<file path="config.mk">
export PLATFORM = ihp-sg13g2
export DESIGN_NAME = fetch_sequencer
export DESIGN_NICKNAME = d
export VERILOG_FILES = /design/src/rtl/fetch_sequencer.sv
export SDC_FILE = /design/constraint.sdc
export NUM_CORES = 1
export LEC_CHECK = 0
export BUFFER_PORTS_ARGS = -buffer_cell sg13g2_buf_2
export CAP_MARGIN = 20
export CORE_UTILIZATION = 57
export DETAILED_ROUTE_END_ITERATION = 6
export GPL_TIMING_DRIVEN = 0
export PLACE_DENSITY = 0.9
export REMOVE_ABC_BUFFERS = 1
export SYNTH_ARGS = -nofsm -noshare
export SYNTH_HDL_FRONTEND = slang
export SYNTH_SLANG_ARGS = --single-unit
</file>
<file path="constraint.sdc">
create_clock -name clk -period 3.56 [get_ports clk]
set_clock_uncertainty 0.05 [all_clocks]
set_input_delay 0.534 -clock clk [delete_from_list [all_inputs] [get_ports clk]]
set_output_delay 0.534 -clock clk [all_outputs]
set_load 0.02 [all_outputs]
</file>
<file path="src/rtl/fetch_sequencer.sv">
// rtl/fetch_sequencer.sv - program-counter sequencer for the 9-bit-word instruction memory
// Launches on start, advances/branches/halts per consumed instruction, counts executed words.
module fetch_sequencer #(
  parameter int PC_BITS  = 12,
  parameter int CNT_BITS = 16
) (
  input  logic                clk,
  input  logic                rst_n,
  input  logic                start,
  input  logic [PC_BITS-1:0]  start_addr,
  input  logic                stall,
  input  logic                halt,
  input  logic                branch_taken,
  input  logic [PC_BITS-1:0]  branch_target,
  output logic [PC_BITS-1:0]  pc,
  output logic                fetch_valid,
  output logic                running,
  output logic                done,
  output logic                overflow,
  output logic [CNT_BITS-1:0] instr_count
);

  typedef enum logic [1:0] {
    IDLE   = 2'd0,
    RUN    = 2'd1,
    HALTED = 2'd2
  } state_t;

  localparam logic [PC_BITS-1:0]  PC_MAX  = '1;
  localparam logic [PC_BITS-1:0]  PC_ONE  = PC_BITS'(1);
  localparam logic [CNT_BITS-1:0] CNT_MAX = '1;
  localparam logic [CNT_BITS-1:0] CNT_ONE = CNT_BITS'(1);

  state_t              state, state_nxt;
  logic [PC_BITS-1:0]  pc_nxt;
  logic [CNT_BITS-1:0] count_nxt;
  logic                overflow_nxt;

  assign running     = (state == RUN);
  assign done        = (state == HALTED);
  assign fetch_valid = running & ~stall;

  always_ff @(posedge clk or negedge rst_n) begin
    if (!rst_n) begin
      state       <= IDLE;
      pc          <= '0;
      instr_count <= '0;
      overflow    <= 1'b0;
    end else begin
      state       <= state_nxt;
      pc          <= pc_nxt;
      instr_count <= count_nxt;
      overflow    <= overflow_nxt;
    end
  end

  always_comb begin
    state_nxt    = state;
    pc_nxt       = pc;
    count_nxt    = instr_count;
    overflow_nxt = overflow;
    case (state)
      IDLE, HALTED: begin
        if (start) begin
          state_nxt    = RUN;
          pc_nxt       = start_addr;
          count_nxt    = '0;
          overflow_nxt = 1'b0;
        end
      end
      RUN: begin
        // A stalled word is not consumed, so decode flags are ignored too.
        if (!stall) begin
          if (instr_count != CNT_MAX) begin
            count_nxt = instr_count + CNT_ONE;
          end
          if (halt) begin
            state_nxt = HALTED;
          end else if (branch_taken) begin
            pc_nxt = branch_target;
          end else if (pc == PC_MAX) begin
            pc_nxt       = '0;
            overflow_nxt = 1'b1;
            state_nxt    = HALTED;
          end else begin
            pc_nxt = pc + PC_ONE;
          end
        end
      end
      default: state_nxt = IDLE;
    endcase
  end

endmodule

</file>
==> results of run 1 <==
-- path summary, 6_finish.rpt --
| kind | startpoint | end | depth (start not counted) |
|---|---|---|---|
| worst max-delay path | state[0] | running | 6 |
| worst min-delay path | overflow | overflow | 2 |
| worst max register to register | state[0] | instr_count[7] | 10 |
| worst min register to register | overflow | overflow | 2 |
| max in group asynchronous | rst_n | instr_count[7] | 4 |
| min in group asynchronous | rst_n | state[0] | 2 |
-- Yosys cell counts, types with 7 or more instances --
cell type / count
a21oi_1: 15
and2_1: 9
dfrbpq_1: 31
inv_1: 15
nand2_1: 14
nand2b_1: 15
nand3_1: 12
nand4_1: 7
nor2_1: 15
nor3_1: 7
o21ai_1: 41
-- area by class of cell --
cell class / count / area [sq um]
Sequential cell: 31 / 1519
Clock buffer: 9 / 130.6
Inverter: 15 / 81.65
Timing Repair Buffer: 78 / 676.8
Clock inverter: 1 / 5.443
Multi-Input combinational cell: 177 / 1718
Fill cell: 278 / 1638
-- worst max-delay path: stages, from the launching register on --
cell and delay, ns:
dfrbpq_1 0.23, nand2b_1 0.09, buf_1 0.17, buf_1 0.18
inv_1 0.11, buf_1 0.20, buf_2 0.16
-- through the flow --
step           total power [mW]  worst slack [ns]  hold WS [ns]  std cells  instance area (sq um)
2_1_floorplan            0.8968             1.834        0.2796        223                   3319
3_3_place_gp              1.036             1.386        0.2323        284                   3872
3_5_place_dp              1.070             1.516        0.2421        301                   3995
4_1_cts                   1.246             1.642        0.2528        311                   4131
5_1_grt                   1.312             1.515        0.2667        311                   4131
6_report                  1.245             1.638        0.2516        311                   4131
-- registers in the layout, indices dropped and copies added, names as in the netlist --
signal / flops
state: 2
overflow: 1
pc: 12
instr_count: 16
-- power by group --
group / total, mW / switching [mW] / internal [mW]
Sequential: 0.650 / 0.0646 / 0.585
Combinational: 0.422 / 0.263 / 0.160
Clock: 0.173 / 0.0794 / 0.0931
-- logic make-up (layout without fill, tap and decap cells) --
kind of cell	count (synthesis)	after routing
compound gates	72	72
mux	1	1
flops	31	31
buf+inv	22	103
simple gates	97	97
xor+xnor	7	7
-- metal layers --
| layer | track usage (%) | part of all wire, % | up-vias |
|---|---|---|---|
| Metal1 | - | - | 1010 |
| Metal2 | 23.13 | 54 | 886 |
| Metal3 | 12.30 | 41 | 78 |
| Metal4 | 0 | 5.5 | 0 |
| Metal5 | 0 | 0 | - |
==> out/summary.log, run 1 <==
INFO  detailed_routing wl_metal2=4.101mm
INFO  sta            finalMaxSlewViolations=0
INFO  final_layout   mostFrequentLayoutCell=buf_2
INFO  floorplan      pin_count=62
INFO  worst_setup_path reg2reg_setup_slack=1.66ns
INFO  final_layout   proportion_of_layout_cells_with_a_drive_suffix_above_1=23.15%
INFO  global_routing grt_remaining_overflow=0
INFO  synthesis      synthesis.area_per_instance=14.70squm
INFO  global_routing largest_net_degree_at_the_start_of_global_routing=9
INFO  placement      globalplace.congestion=0.4735
INFO  sta            rsz_0062_raised_after_global_routing=no
INFO  global_routing via_count_of_the_first_global_routing_pass=1,902
INFO  detailed_routing drt_iter0_markers=118
INFO  sta            layout_worst_path_cycle_share=53.99%
INFO  detailed_routing routed-wl-metal3=3.122mm
INFO  floorplan      floorplan.tapcells=0
INFO  final_layout   finish.utilization=71.60%
INFO  final_layout   layout-area-overhead-vs-synth=22.22%
INFO  worst_setup_path worst-setup-path-type=reg2out
INFO  sta            finalHoldViolations=0
INFO  sta            totalNegativeSetupSlack=0ns
INFO  cts            tritoncts_clock_tree=done
INFO  synthesis      synth_compound_area_share=21.15%
INFO  synthesis      syn_inst=230
INFO  final_layout   antenna-diode-count=0
INFO  synthesis      synthesis.yosys.warnings=1
INFO  worst_setup_path critical_path.endpoint_type=primary output
INFO  cts            cts-htree-levels=3
INFO  cts            tritoncts_num_sinks=31
INFO  detailed_routing wl=7.648mm
INFO  cts            cts_setup_buffers=0
INFO  worst_setup_path cp.required=2.98ns
INFO  status         outcome=finished, final reports clean
INFO  synthesis      dominantRegCellSynth=dfrbpq_1
INFO  synthesis      synthesis.area=3380squm
INFO  synthesis      basic_gate_share_of_the_synthesized_area_counting_and_or_nand_and_nor_cells=26.14%
INFO  synthesis      muxShareOfSynthArea=0.5368%
INFO  floorplan      total_die_area=12,550squm
INFO  placement      dpl.hpwl=6.035mm
INFO  floorplan      start_util=58.58%
INFO  pwr            ir_worst_vdd=2.869mV
INFO  detailed_routing metal4WireLength=424um
INFO  sta            fanout_violations=0
INFO  detailed_routing detail_route.vias_per_cell=6.347
INFO  cts            ctsLongestPathBuffers=2
INFO  detailed_routing final_antenna_net_count=0
INFO  synthesis      synth_xor_area_share=3.006%
INFO  synthesis      yosys.area.top_type=dfrbpq_1
INFO  placement      numPortBuffers=61
INFO  floorplan      die_w=112.0um
INFO  cts            clk_transition_reported_paths=0.04ns
INFO  sta            fmax=520.2MHz
INFO  synthesis      synth_comb_area_leader=simple AND/OR/NAND/NOR gates
INFO  final_layout   top_library_cells_by_usage_in_the_layout_fill_and_taps_aside=buf_2, o21ai_1, dfrbpq_1
INFO  sta            finalSetupViolCount=0
INFO  sta            max_slew_margin=79.50%
INFO  cts            post_cts_hold_buffer_count=0
INFO  synthesis      ys_types=29
INFO  global_routing grt_first_pass_wirelength=11.82mm
INFO  cts            post_cts_resize_count=0
INFO  detailed_routing wire_per_inst=24.59um
INFO  cts            clkLatencyLatePin=0.21ns
INFO  floorplan      fp.coreArea=5770squm
INFO  detailed_routing drc_errors=0
INFO  synthesis      seq_area_frac_synth=44.93%
INFO  pwr            power.density=301.3nW/um^2
INFO  floorplan      fp-row-count=20
INFO  synthesis      post_synth_main_area_contributors=dfrbpq_1, o21ai_1, a21oi_1
INFO  cts            cts_buffers=9
INFO  synthesis      synth_top_area_share=44.93%
INFO  sta            finalCriticalPeriod=1.922ns
INFO  detailed_routing vias=1,974
INFO  pwr            leakage=127.2nW
INFO  final_layout   nets=342
INFO  synthesis      yosys_register_bits=31
INFO  min_path       worst_hold_path_type=reg2reg
INFO  detailed_routing firstDrtPassIters=4
INFO  cts            root_driver=buf_4
INFO  worst_setup_path worst-path-max-fanout=8
INFO  worst_setup_path cp-start-kind=flip-flop
INFO  worst_setup_path worst_ep_arrival_time=1.34ns
INFO  sta            max_slew.worst_pin.slew=0.5140ns
INFO  global_routing grt_use_total=8.511%
INFO  job            drv_cap=0
INFO  global_routing number_of_antenna_violations_at_the_first_check_in_global_routing=0
INFO  floorplan      die_height=112.0um
Note: power is estimated with default switching activity, not from simulation.
==> run 2: changes to the inputs <==
- CORE_UTILIZATION: 57 -> 53
- PLACE_DENSITY: 0.9 -> 0.85
- clock period: 3.56 -> 1.9 ns (I/O delays scaled with it)
==> run 2 against run 1 <==
  * Worst setup slack got worse by 1.4 ns
  * Global-route usage up 0.20 points
  * First-iteration DRC count grew 28%
  * Final area increased by 0.18%
  * Routed wire length increased by 3.9%
  * Power up 89%
  * Clock power is 91% higher
  * Clock-buffer cell count unchanged
  * Critical path type is now reg2reg
==> out/summary.log, run 2 (synthesized netlist as in run 1, its figures left out) <==
INFO  status         outcome=finished, final reports clean [unchanged]
INFO  floorplan      floorplan.tapcells=0 [unchanged]
INFO  global_routing grt_use_total=8.710% [was 8.511%]
INFO  floorplan      total_die_area=13,190squm [was 12,550 sq um]
INFO  global_routing grt_first_pass_wirelength=12.41mm [was 11.82 mm]
INFO  sta            fanout_violations=0 [unchanged]
INFO  cts            clk_transition_reported_paths=0.04ns [about the same]
INFO  worst_setup_path cp.required=1.94ns [was 2.98 ns]
INFO  sta            worst_slack=0.2268ns [was 1.638 ns]
INFO  detailed_routing wl=7.949mm [was 7.648 mm]
INFO  floorplan      start_util=56.45% [was 58.58%]
INFO  cts            post_cts_hold_buffer_count=0 [unchanged]
INFO  sta            finalMaxSlewViolations=0 [unchanged]
INFO  global_routing number_of_antenna_violations_at_the_first_check_in_global_routing=0 [unchanged]
INFO  pwr            leakage=133.3nW [was 127.2 nW]
INFO  global_routing grt_remaining_overflow=0 [unchanged]
INFO  sta            finalSetupViolCount=0 [unchanged]
INFO  sta            layout_worst_path_cycle_share=88.06%
INFO  min_path       worst_hold_path_type=in2reg [was reg2reg]
INFO  final_layout   reg_top3=instr_count x16, pc x12, state x2 [unchanged]
INFO  sta            max_slew_margin=83.00% [was 79.50%]
INFO  detailed_routing vias=1,986 [was 1,974]
INFO  worst_setup_path worst_ep_arrival_time=1.72ns [was 1.34 ns]
INFO  sta            finalHoldViolations=0 [unchanged]
INFO  detailed_routing drc_errors=0 [unchanged]
INFO  detailed_routing final_antenna_net_count=0 [unchanged]
INFO  cts            cts_setup_buffers=0 [unchanged]
INFO  sta            finalCriticalPeriod=1.673ns
INFO  pwr            ir_worst_vdd=8.728mV [was 2.869 mV]
INFO  floorplan      fp-row-count=20 [unchanged]
INFO  cts            ctsLongestPathBuffers=2 [unchanged]
INFO  cts            root_driver=buf_4 [unchanged]
INFO  sta            max_slew.worst_pin.slew=0.4264ns [was 0.5140 ns]
INFO  cts            clkLatencyLatePin=0.22ns [was 0.21 ns]
INFO  global_routing largest_net_degree_at_the_start_of_global_routing=9 [unchanged]
INFO  placement      dpl.hpwl=6.231mm [was 6.035 mm]
INFO  final_layout   layout-area-overhead-vs-synth=22.44% [was 22.22%]
INFO  floorplan      fp.coreArea=5988squm [was 5770 sq um]
INFO  final_layout   antenna-diode-count=0 [unchanged]
INFO  floorplan      die_height=114.9um [was 112.0 um]
INFO  detailed_routing wire_per_inst=25.48um [was 24.59 um]
INFO  placement      numPortBuffers=61 [unchanged]
INFO  floorplan      die_w=114.9um [was 112.0 um]
INFO  worst_setup_path critical_path.endpoint_type=flip-flop [was primary output]
INFO  detailed_routing detail_route.vias_per_cell=6.365 [was 6.347]
INFO  cts            cts_buffers=9 [unchanged]
INFO  pwr            report.power.total=2.348mW [was 1.245 mW]
INFO  cts            tritoncts_num_sinks=31 [unchanged]
INFO  detailed_routing drt_iter0_markers=151 [was 118]
INFO  pwr            power.density=567.4nW/um^2 [was 301.3 nW/um^2]
INFO  job            drv_cap=0 [unchanged]
INFO  cts            cts-htree-levels=3 [unchanged]
INFO  final_layout   multi_input_area=1718squm [unchanged]
INFO  final_layout   seq_area=1519squm [unchanged]
INFO  sta            rsz_0062_raised_after_global_routing=no [unchanged]
INFO  cts            tritoncts_clock_tree=done [unchanged]
INFO  worst_setup_path worst-path-max-fanout=8 [unchanged]
INFO  final_layout   mostFrequentLayoutCell=buf_2 [unchanged]
INFO  detailed_routing firstDrtPassIters=4 [unchanged]
INFO  sta            fmax=597.7MHz
INFO  final_layout   fillCellCount=325 [was 278]
INFO  final_layout   nets=343 [was 342]
INFO  worst_setup_path worst-setup-path-type=reg2reg [was reg2out]
INFO  final_layout   largest_register_ff_count=16 [unchanged]
INFO  final_layout   top_library_cells_by_usage_in_the_layout_fill_and_taps_aside=buf_2, o21ai_1, dfrbpq_1 [unchanged]
INFO  global_routing via_count_of_the_first_global_routing_pass=1,955 [was 1,902]
INFO  placement      pre_cts_ws=0.2545ns [was 1.516 ns]
INFO  final_layout   largest-register=instr_count [unchanged]
INFO  floorplan      pin_count=62 [unchanged]
INFO  worst_setup_path cp-start-kind=flip-flop [unchanged]
INFO  final_layout   proportion_of_layout_cells_with_a_drive_suffix_above_1=23.08% [was 23.15%]
INFO  placement      globalplace.congestion=0.5438 [was 0.4735]
INFO  cts            post_cts_resize_count=0 [unchanged]
[run 2: cell types whose count changed in the layout (fill, tap and decap cells not counted)]
cell,delta
buf_1,+1
[run 2: stage by stage]
| stage | cells | area (sq um) | setup TNS, ns | hold slack, ns | util (%) |
|---|---|---|---|---|---|
| 3_3_place_gp | 284 | 3872 | -2.503 | 0.2300 | 64.67 |
| 6_report | 312 | 4139 | 0 | 0.1846 | 69.12 |
| 5_1_grt | 312 | 4139 | 0 | 0.1725 | 69.12 |
| 2_1_floorplan | 223 | 3319 | 0 | 0.2796 | - |
| 4_1_cts | 312 | 4139 | 0 | 0.1801 | 69.12 |
| 3_5_place_dp | 302 | 4003 | 0 | 0.2340 | 66.85 |
[run 2: worst paths after layout]
check                         startpoint             end  slack, ns  cells after the start
setup / recovery                state[0]  instr_count[4]       0.23                      9
hold / removal             start_addr[1]           pc[1]       0.18                      3
setup reg to reg                state[0]  instr_count[4]       0.23                      9
hold reg to reg                 overflow        overflow       0.25                      2
max in group asynchronous          rst_n  instr_count[7]       0.90                      4
min in group asynchronous          rst_n  instr_count[8]       0.34                      2
[run 2: layout make-up]
type / instances / share of cell area [%]
Sequential cell: 31 / 36.69
Inverter: 15 / 1.973
Timing Repair Buffer: 79 / 16.53
Multi-Input combinational cell: 177 / 41.52
Clock inverter: 1 / 0.1315
Clock buffer: 9 / 3.157
[run 2: power breakdown]
| group | switching [mW] | total, mW | internal, mW |
|---|---|---|---|
| clock | 0.157 | 0.331 | 0.174 |
| combinational | 0.495 | 0.799 | 0.303 |
| sequential | 0.122 | 1.22 | 1.10 |
| total | 0.774 | 2.35 | 1.57 |
[run 2: routing by layer]
metal / routed length (um) / GRT usage, % / vias to the layer above / part of all wire (%)
Metal3: 3416 / 13.70 / 86 / 43
Metal1: - / - / 1009 / -
Metal4: 604 / 0.3298 / 4 / 7.6
Metal2: 3899 / 21.80 / 887 / 49
Metal5: 29 / 0 / - / 0.36
[run 2: critical path, stage by stage (launching register included)]
cell	delay, ns
dfrbpq_1	0.21
nand2b_1	0.09
buf_1	0.10
buf_1	0.16
or4_1	0.24
o21ai_1	0.09
buf_1	0.18
or2_1	0.14
buf_1	0.19
o21ai_1	0.11
==> run 3: changes to the inputs <==
- ABC_AREA: default -> 1
==> run 3 against run 2 <==
  * Flip-flop and latch count is the same
  * Critical path depth up 4
  * Synthesized area increased by 2.7%
  * Via count increased by 1.5%
  * First-iteration DRC count is 48% lower
  * Global-route usage is 0.56 points lower
  * Maximum frequency decreased by 5.6%
  * Clock power decreased by 2%
  * Routed wire length is 0.29% lower
  * Cell count is 14% higher
  * Sequential share of layout area down 1.4 points
  * Combinational power up 11%
==> out/summary.log, run 3 <==
INFO  worst_setup_path worstReg2RegStart=instr_count[1] [was state[0]]
INFO  sta            finalHoldViolations=0 [unchanged]
INFO  pwr            p_clk_share=13.4% [was 14.1%]
INFO  worst_setup_path worst-setup-path-type=reg2reg [unchanged]
INFO  sta            layout_worst_path_cycle_share=93.24% [was 88.06%]
INFO  worst_setup_path cp.required=1.95ns [was 1.94 ns]
INFO  cts            clk_transition_reported_paths=0.04ns [about the same]
INFO  final_layout   antenna-diode-count=0 [unchanged]
INFO  final_layout   multi_input_area=1678squm [was 1718 sq um]
INFO  detailed_routing final_antenna_net_count=0 [unchanged]
INFO  pwr            ir_worst_vdd=12.33mV [was 8.728 mV]
INFO  job            drv_cap=0 [unchanged]
INFO  detailed_routing wl=7.926mm [was 7.949 mm]
INFO  global_routing number_of_antenna_violations_at_the_first_check_in_global_routing=0 [unchanged]
INFO  synthesis      seq_area_frac_synth=43.76% [was 44.93%]
INFO  synthesis      syn_inst=265 [was 230]
INFO  global_routing grt_first_pass_wirelength=12.30mm [was 12.41 mm]
INFO  placement      placed_cells=338 [was 302]
INFO  pwr            internal-power=1.626mW [was 1.574 mW]
INFO  final_layout   mostFrequentLayoutCell=buf_2 [unchanged]
INFO  synthesis      synthesis.area=3471squm [was 3380 sq um]
INFO  final_layout   fin_area=4318squm [was 4139 sq um]
INFO  detailed_routing wl_metal2=3.819mm [was 3.899 mm]
INFO  final_layout   largest-register=instr_count [unchanged]
INFO  pwr            seq_power_share=50.2% [was 51.9%]
INFO  worst_setup_path crit_family=simple AND/OR/NAND/NOR gates [was buffers and inverters]
INFO  synthesis      synthesis.yosys.warnings=1 [unchanged]
INFO  sta            totalNegativeSetupSlack=0ns [unchanged]
INFO  cts            tritoncts_num_sinks=31 [unchanged]
INFO  floorplan      total_die_area=13,440squm [was 13,190 sq um]
INFO  placement      globalplace.congestion=0.5534 [was 0.5438]
INFO  floorplan      fp.coreArea=6401squm [was 5988 sq um]
INFO  sta            finalCriticalPeriod=1.772ns [was 1.673 ns]
INFO  synthesis      post_synth_main_area_contributors=dfrbpq_1, nand2_1, nor2_1 [was dfrbpq_1, o21ai_1, a21oi_1]
INFO  final_layout   finish.utilization=67.46% [was 69.12%]
INFO  synthesis      yosys_register_bits=31 [unchanged]
INFO  sta            max_slew.worst_pin.slew=0.2349ns [was 0.4264 ns]
INFO  detailed_routing vias=2,016 [was 1,986]
INFO  detailed_routing detail_route.vias_per_cell=5.663 [was 6.365]
INFO  placement      dpl.hpwl=6.181mm [was 6.231 mm]
INFO  sta            finalSetupViolCount=0 [unchanged]
INFO  min_path       worstHoldStart=start_addr[1] [unchanged]
INFO  final_layout   layout-area-overhead-vs-synth=24.41% [was 22.44%]
INFO  final_layout   top_library_cells_by_usage_in_the_layout_fill_and_taps_aside=buf_2, nand2_1, inv_1 [was buf_2, o21ai_1, dfrbpq_1]
INFO  synthesis      ys_types=22 [was 29]
INFO  worst_setup_path critical_path.cell_chain=nand2_2, nor3_2, nand4_1, buf_2, nor3_2, nand4_1, nor3_2, nand3_1, buf_4, nand2_2, buf_2, nand2_1, nand2_1 [was nand2b_1, buf_1, buf_1, or4_1, o21ai_1, buf_1, or2_1, buf_1, o21ai_1]
INFO  global_routing via_count_of_the_first_global_routing_pass=1,945 [was 1,955]
INFO  pwr            power.switching_fraction=33.29% [was 32.97%]
INFO  synthesis      yosys.area.top_type=dfrbpq_1 [unchanged]
INFO  floorplan      start_util=54.22% [was 56.45%]
INFO  final_layout   fin_cells=356 [was 312]
INFO  floorplan      die_height=115.9um [was 114.9 um]
INFO  detailed_routing drc_errors=0 [unchanged]
INFO  cts            cts-htree-levels=3 [unchanged]
INFO  synthesis      yosys.cell_count.top_type=nand2_1 [was o21ai_1]
INFO  sta            max_slew_margin=90.63% [was 83.00%]
INFO  detailed_routing wire_per_inst=22.26um [was 25.48 um]
INFO  detailed_routing firstDrtPassIters=4 [unchanged]
INFO  worst_setup_path worst_ep_arrival_time=1.82ns [was 1.72 ns]
INFO  worst_setup_path worst-path-max-fanout=7 [was 8]
INFO  worst_setup_path crit_start=instr_count[1] [was state[0]]
INFO  floorplan      floorplan.tapcells=0 [unchanged]
INFO  synthesis      dominantRegCellSynth=dfrbpq_1 [unchanged]
INFO  global_routing grt_remaining_overflow=0 [unchanged]
INFO  final_layout   nets=387 [was 343]
INFO  final_layout   largest_register_ff_count=16 [unchanged]
INFO  worst_setup_path cpPeakStageDelay=0.21ns [was 0.24 ns]
INFO  pwr            switching_power_summed_over_all_nets=0.8115mW [was 0.7742 mW]
INFO  final_layout   seq_area=1524squm [was 1519 sq um]
INFO  synthesis      synthesis.area_per_instance=13.10squm [was 14.70 sq um]
INFO  worst_setup_path critical_path.endpoint_type=flip-flop [unchanged]
INFO  worst_setup_path path_buf_inv=3 [was 4]
INFO  sta            fmax=564.5MHz [was 597.7 MHz]
INFO  worst_setup_path crit_slowest_cell=dfrbpq_2 [was or4_1]
INFO  final_layout   reg_top3=instr_count x16, pc x12, state x2 [unchanged]
INFO  worst_setup_path cp-start-kind=flip-flop [unchanged]
INFO  global_routing largest_net_degree_at_the_start_of_global_routing=9 [unchanged]
INFO  cts            ctsLongestPathBuffers=2 [unchanged]
INFO  final_layout   proportion_of_layout_cells_with_a_drive_suffix_above_1=25.84% [was 23.08%]
INFO  placement      postPlaceCellArea=4086squm [was 4003 sq um]
INFO  cts            clkLatencyLatePin=0.22ns [about the same]
INFO  floorplan      die_w=115.9um [was 114.9 um]
INFO  detailed_routing metal4WireLength=422um [was 604 um]
INFO  pwr            leakage=149.0nW [was 133.3 nW]
INFO  synthesis      yosys-top-cells-count=nand2_1, inv_1, dfrbpq_1, nor2_1, nand3_1 [was o21ai_1, dfrbpq_1]
INFO  sta            fanout_violations=0 [unchanged]
INFO  cts            cts_buffers=9 [unchanged]
INFO  sta            finalMaxSlewViolations=0 [unchanged]
INFO  synthesis      synth_top_area_share=43.76% [was 44.93%]
INFO  sta            hold-worst-slack=0.2068ns [was 0.1846 ns]
INFO  final_layout   fillCellCount=354 [was 325]
INFO  detailed_routing drt_iter0_markers=79 [was 151]
INFO  cts            root_driver=buf_4 [unchanged]
INFO  min_path       worst_hold_path_type=in2reg [unchanged]
INFO  pwr            p_comb_share=36.4% [was 34.0%]
INFO  floorplan      fp-row-count=21 [was 20]
INFO  global_routing grt_use_total=8.145% [was 8.710%]
INFO  status         outcome=finished, final reports clean [unchanged]
INFO  floorplan      pin_count=62 [unchanged]
INFO  cts            post_cts_hold_buffer_count=0 [unchanged]
INFO  placement      numPortBuffers=61 [unchanged]
INFO  cts            tritoncts_clock_tree=done [unchanged]
INFO  pwr            power.density=564.5nW/um^2 [was 567.4 nW/um^2]
INFO  worst_setup_path critPathMostFrequentCell=nor3_2 [was buf_1]
INFO  detailed_routing routed-wl-metal3=3.653mm [was 3.416 mm]
run 3: cell types whose count changed after synthesis, sizes merged, moves of 10 or more:
cell / change
inv: +18
nand2: +40
nand2b: -10
nand3: +12
nor2: +15
o21ai: -24
run 3: area by class of cell:
class / instances / share of cell area [%]
multi-input cells: 190 / 38.87
inverters: 33 / 4.160
clock inverters: 1 / 0.1261
repair buffers: 92 / 18.53
clock buffers: 9 / 3.025
flip-flops and latches: 31 / 35.29
run 3: timing repair:
item / 4_1_cts / 5_1_grt
gates resized for setup: 2 / 11
pin swaps: 2 / 6
setup buffers: 2 / 6
endpoints found under the setup margin: 15 / 22
run 3: power by group through the flow:
| stage | combinational (mW) | sequential, mW | clock, mW |
|---|---|---|---|
| 6_report | 0.888 | 1.22 | 0.326 |
| 5_1_grt | 0.977 | 1.24 | 0.357 |
| 4_1_cts | 0.873 | 1.22 | 0.334 |
| 3_5_place_dp | 0.862 | 1.22 | 0 |
| 3_3_place_gp | 0.773 | 1.22 | 0 |
| 2_1_floorplan | 0.434 | 1.28 | 0 |
run 3: final timing paths:
kind	slack, ns	end	cells past startpoint
max in group asynchronous	0.90	pc[5]	4
min in group asynchronous	0.34	instr_count[7]	2
min reg2reg	0.25	overflow	2
max	0.13	instr_count[13]	13
max reg2reg	0.13	instr_count[13]	13
min	0.21	pc[1]	3
run 3: metal layers:
metal,global-route usage (%),vias up,share of wire [%]
Metal4,0.2810,2,5.3
Metal2,20.23,845,48
Metal1,-,1082,-
Metal3,13.03,87,46
Metal5,0,-,0.39
run 3: worst register-to-register path: stages (launching register included):
cell and delay, ns:
dfrbpq_2 0.21, nand2_2 0.07, nor3_2 0.11, nand4_1 0.12, buf_2 0.11, nor3_2 0.13
nand4_1 0.19, nor3_2 0.14, nand3_1 0.13, buf_4 0.13, nand2_2 0.04, buf_2 0.13
nand2_1 0.06, nand2_1 0.04
run 3: cell families after synthesis:
group / Yosys count / synth area share, %
xor+xnor: 2 / 0.8365
simple gates: 139 / 33.51
flops: 31 / 43.76
buf+inv: 44 / 8.208
compound gates: 49 / 13.69
run 3: per-stage QoR:
stage | power (mW) | setup slack, ns
5_1_grt | 2.575 | -0.02520
3_3_place_gp | 1.990 | -0.5339
2_1_floorplan | 1.715 | -0.2600
3_5_place_dp | 2.083 | -0.2109
4_1_cts | 2.422 | 0.01786
6_report | 2.438 | 0.1284
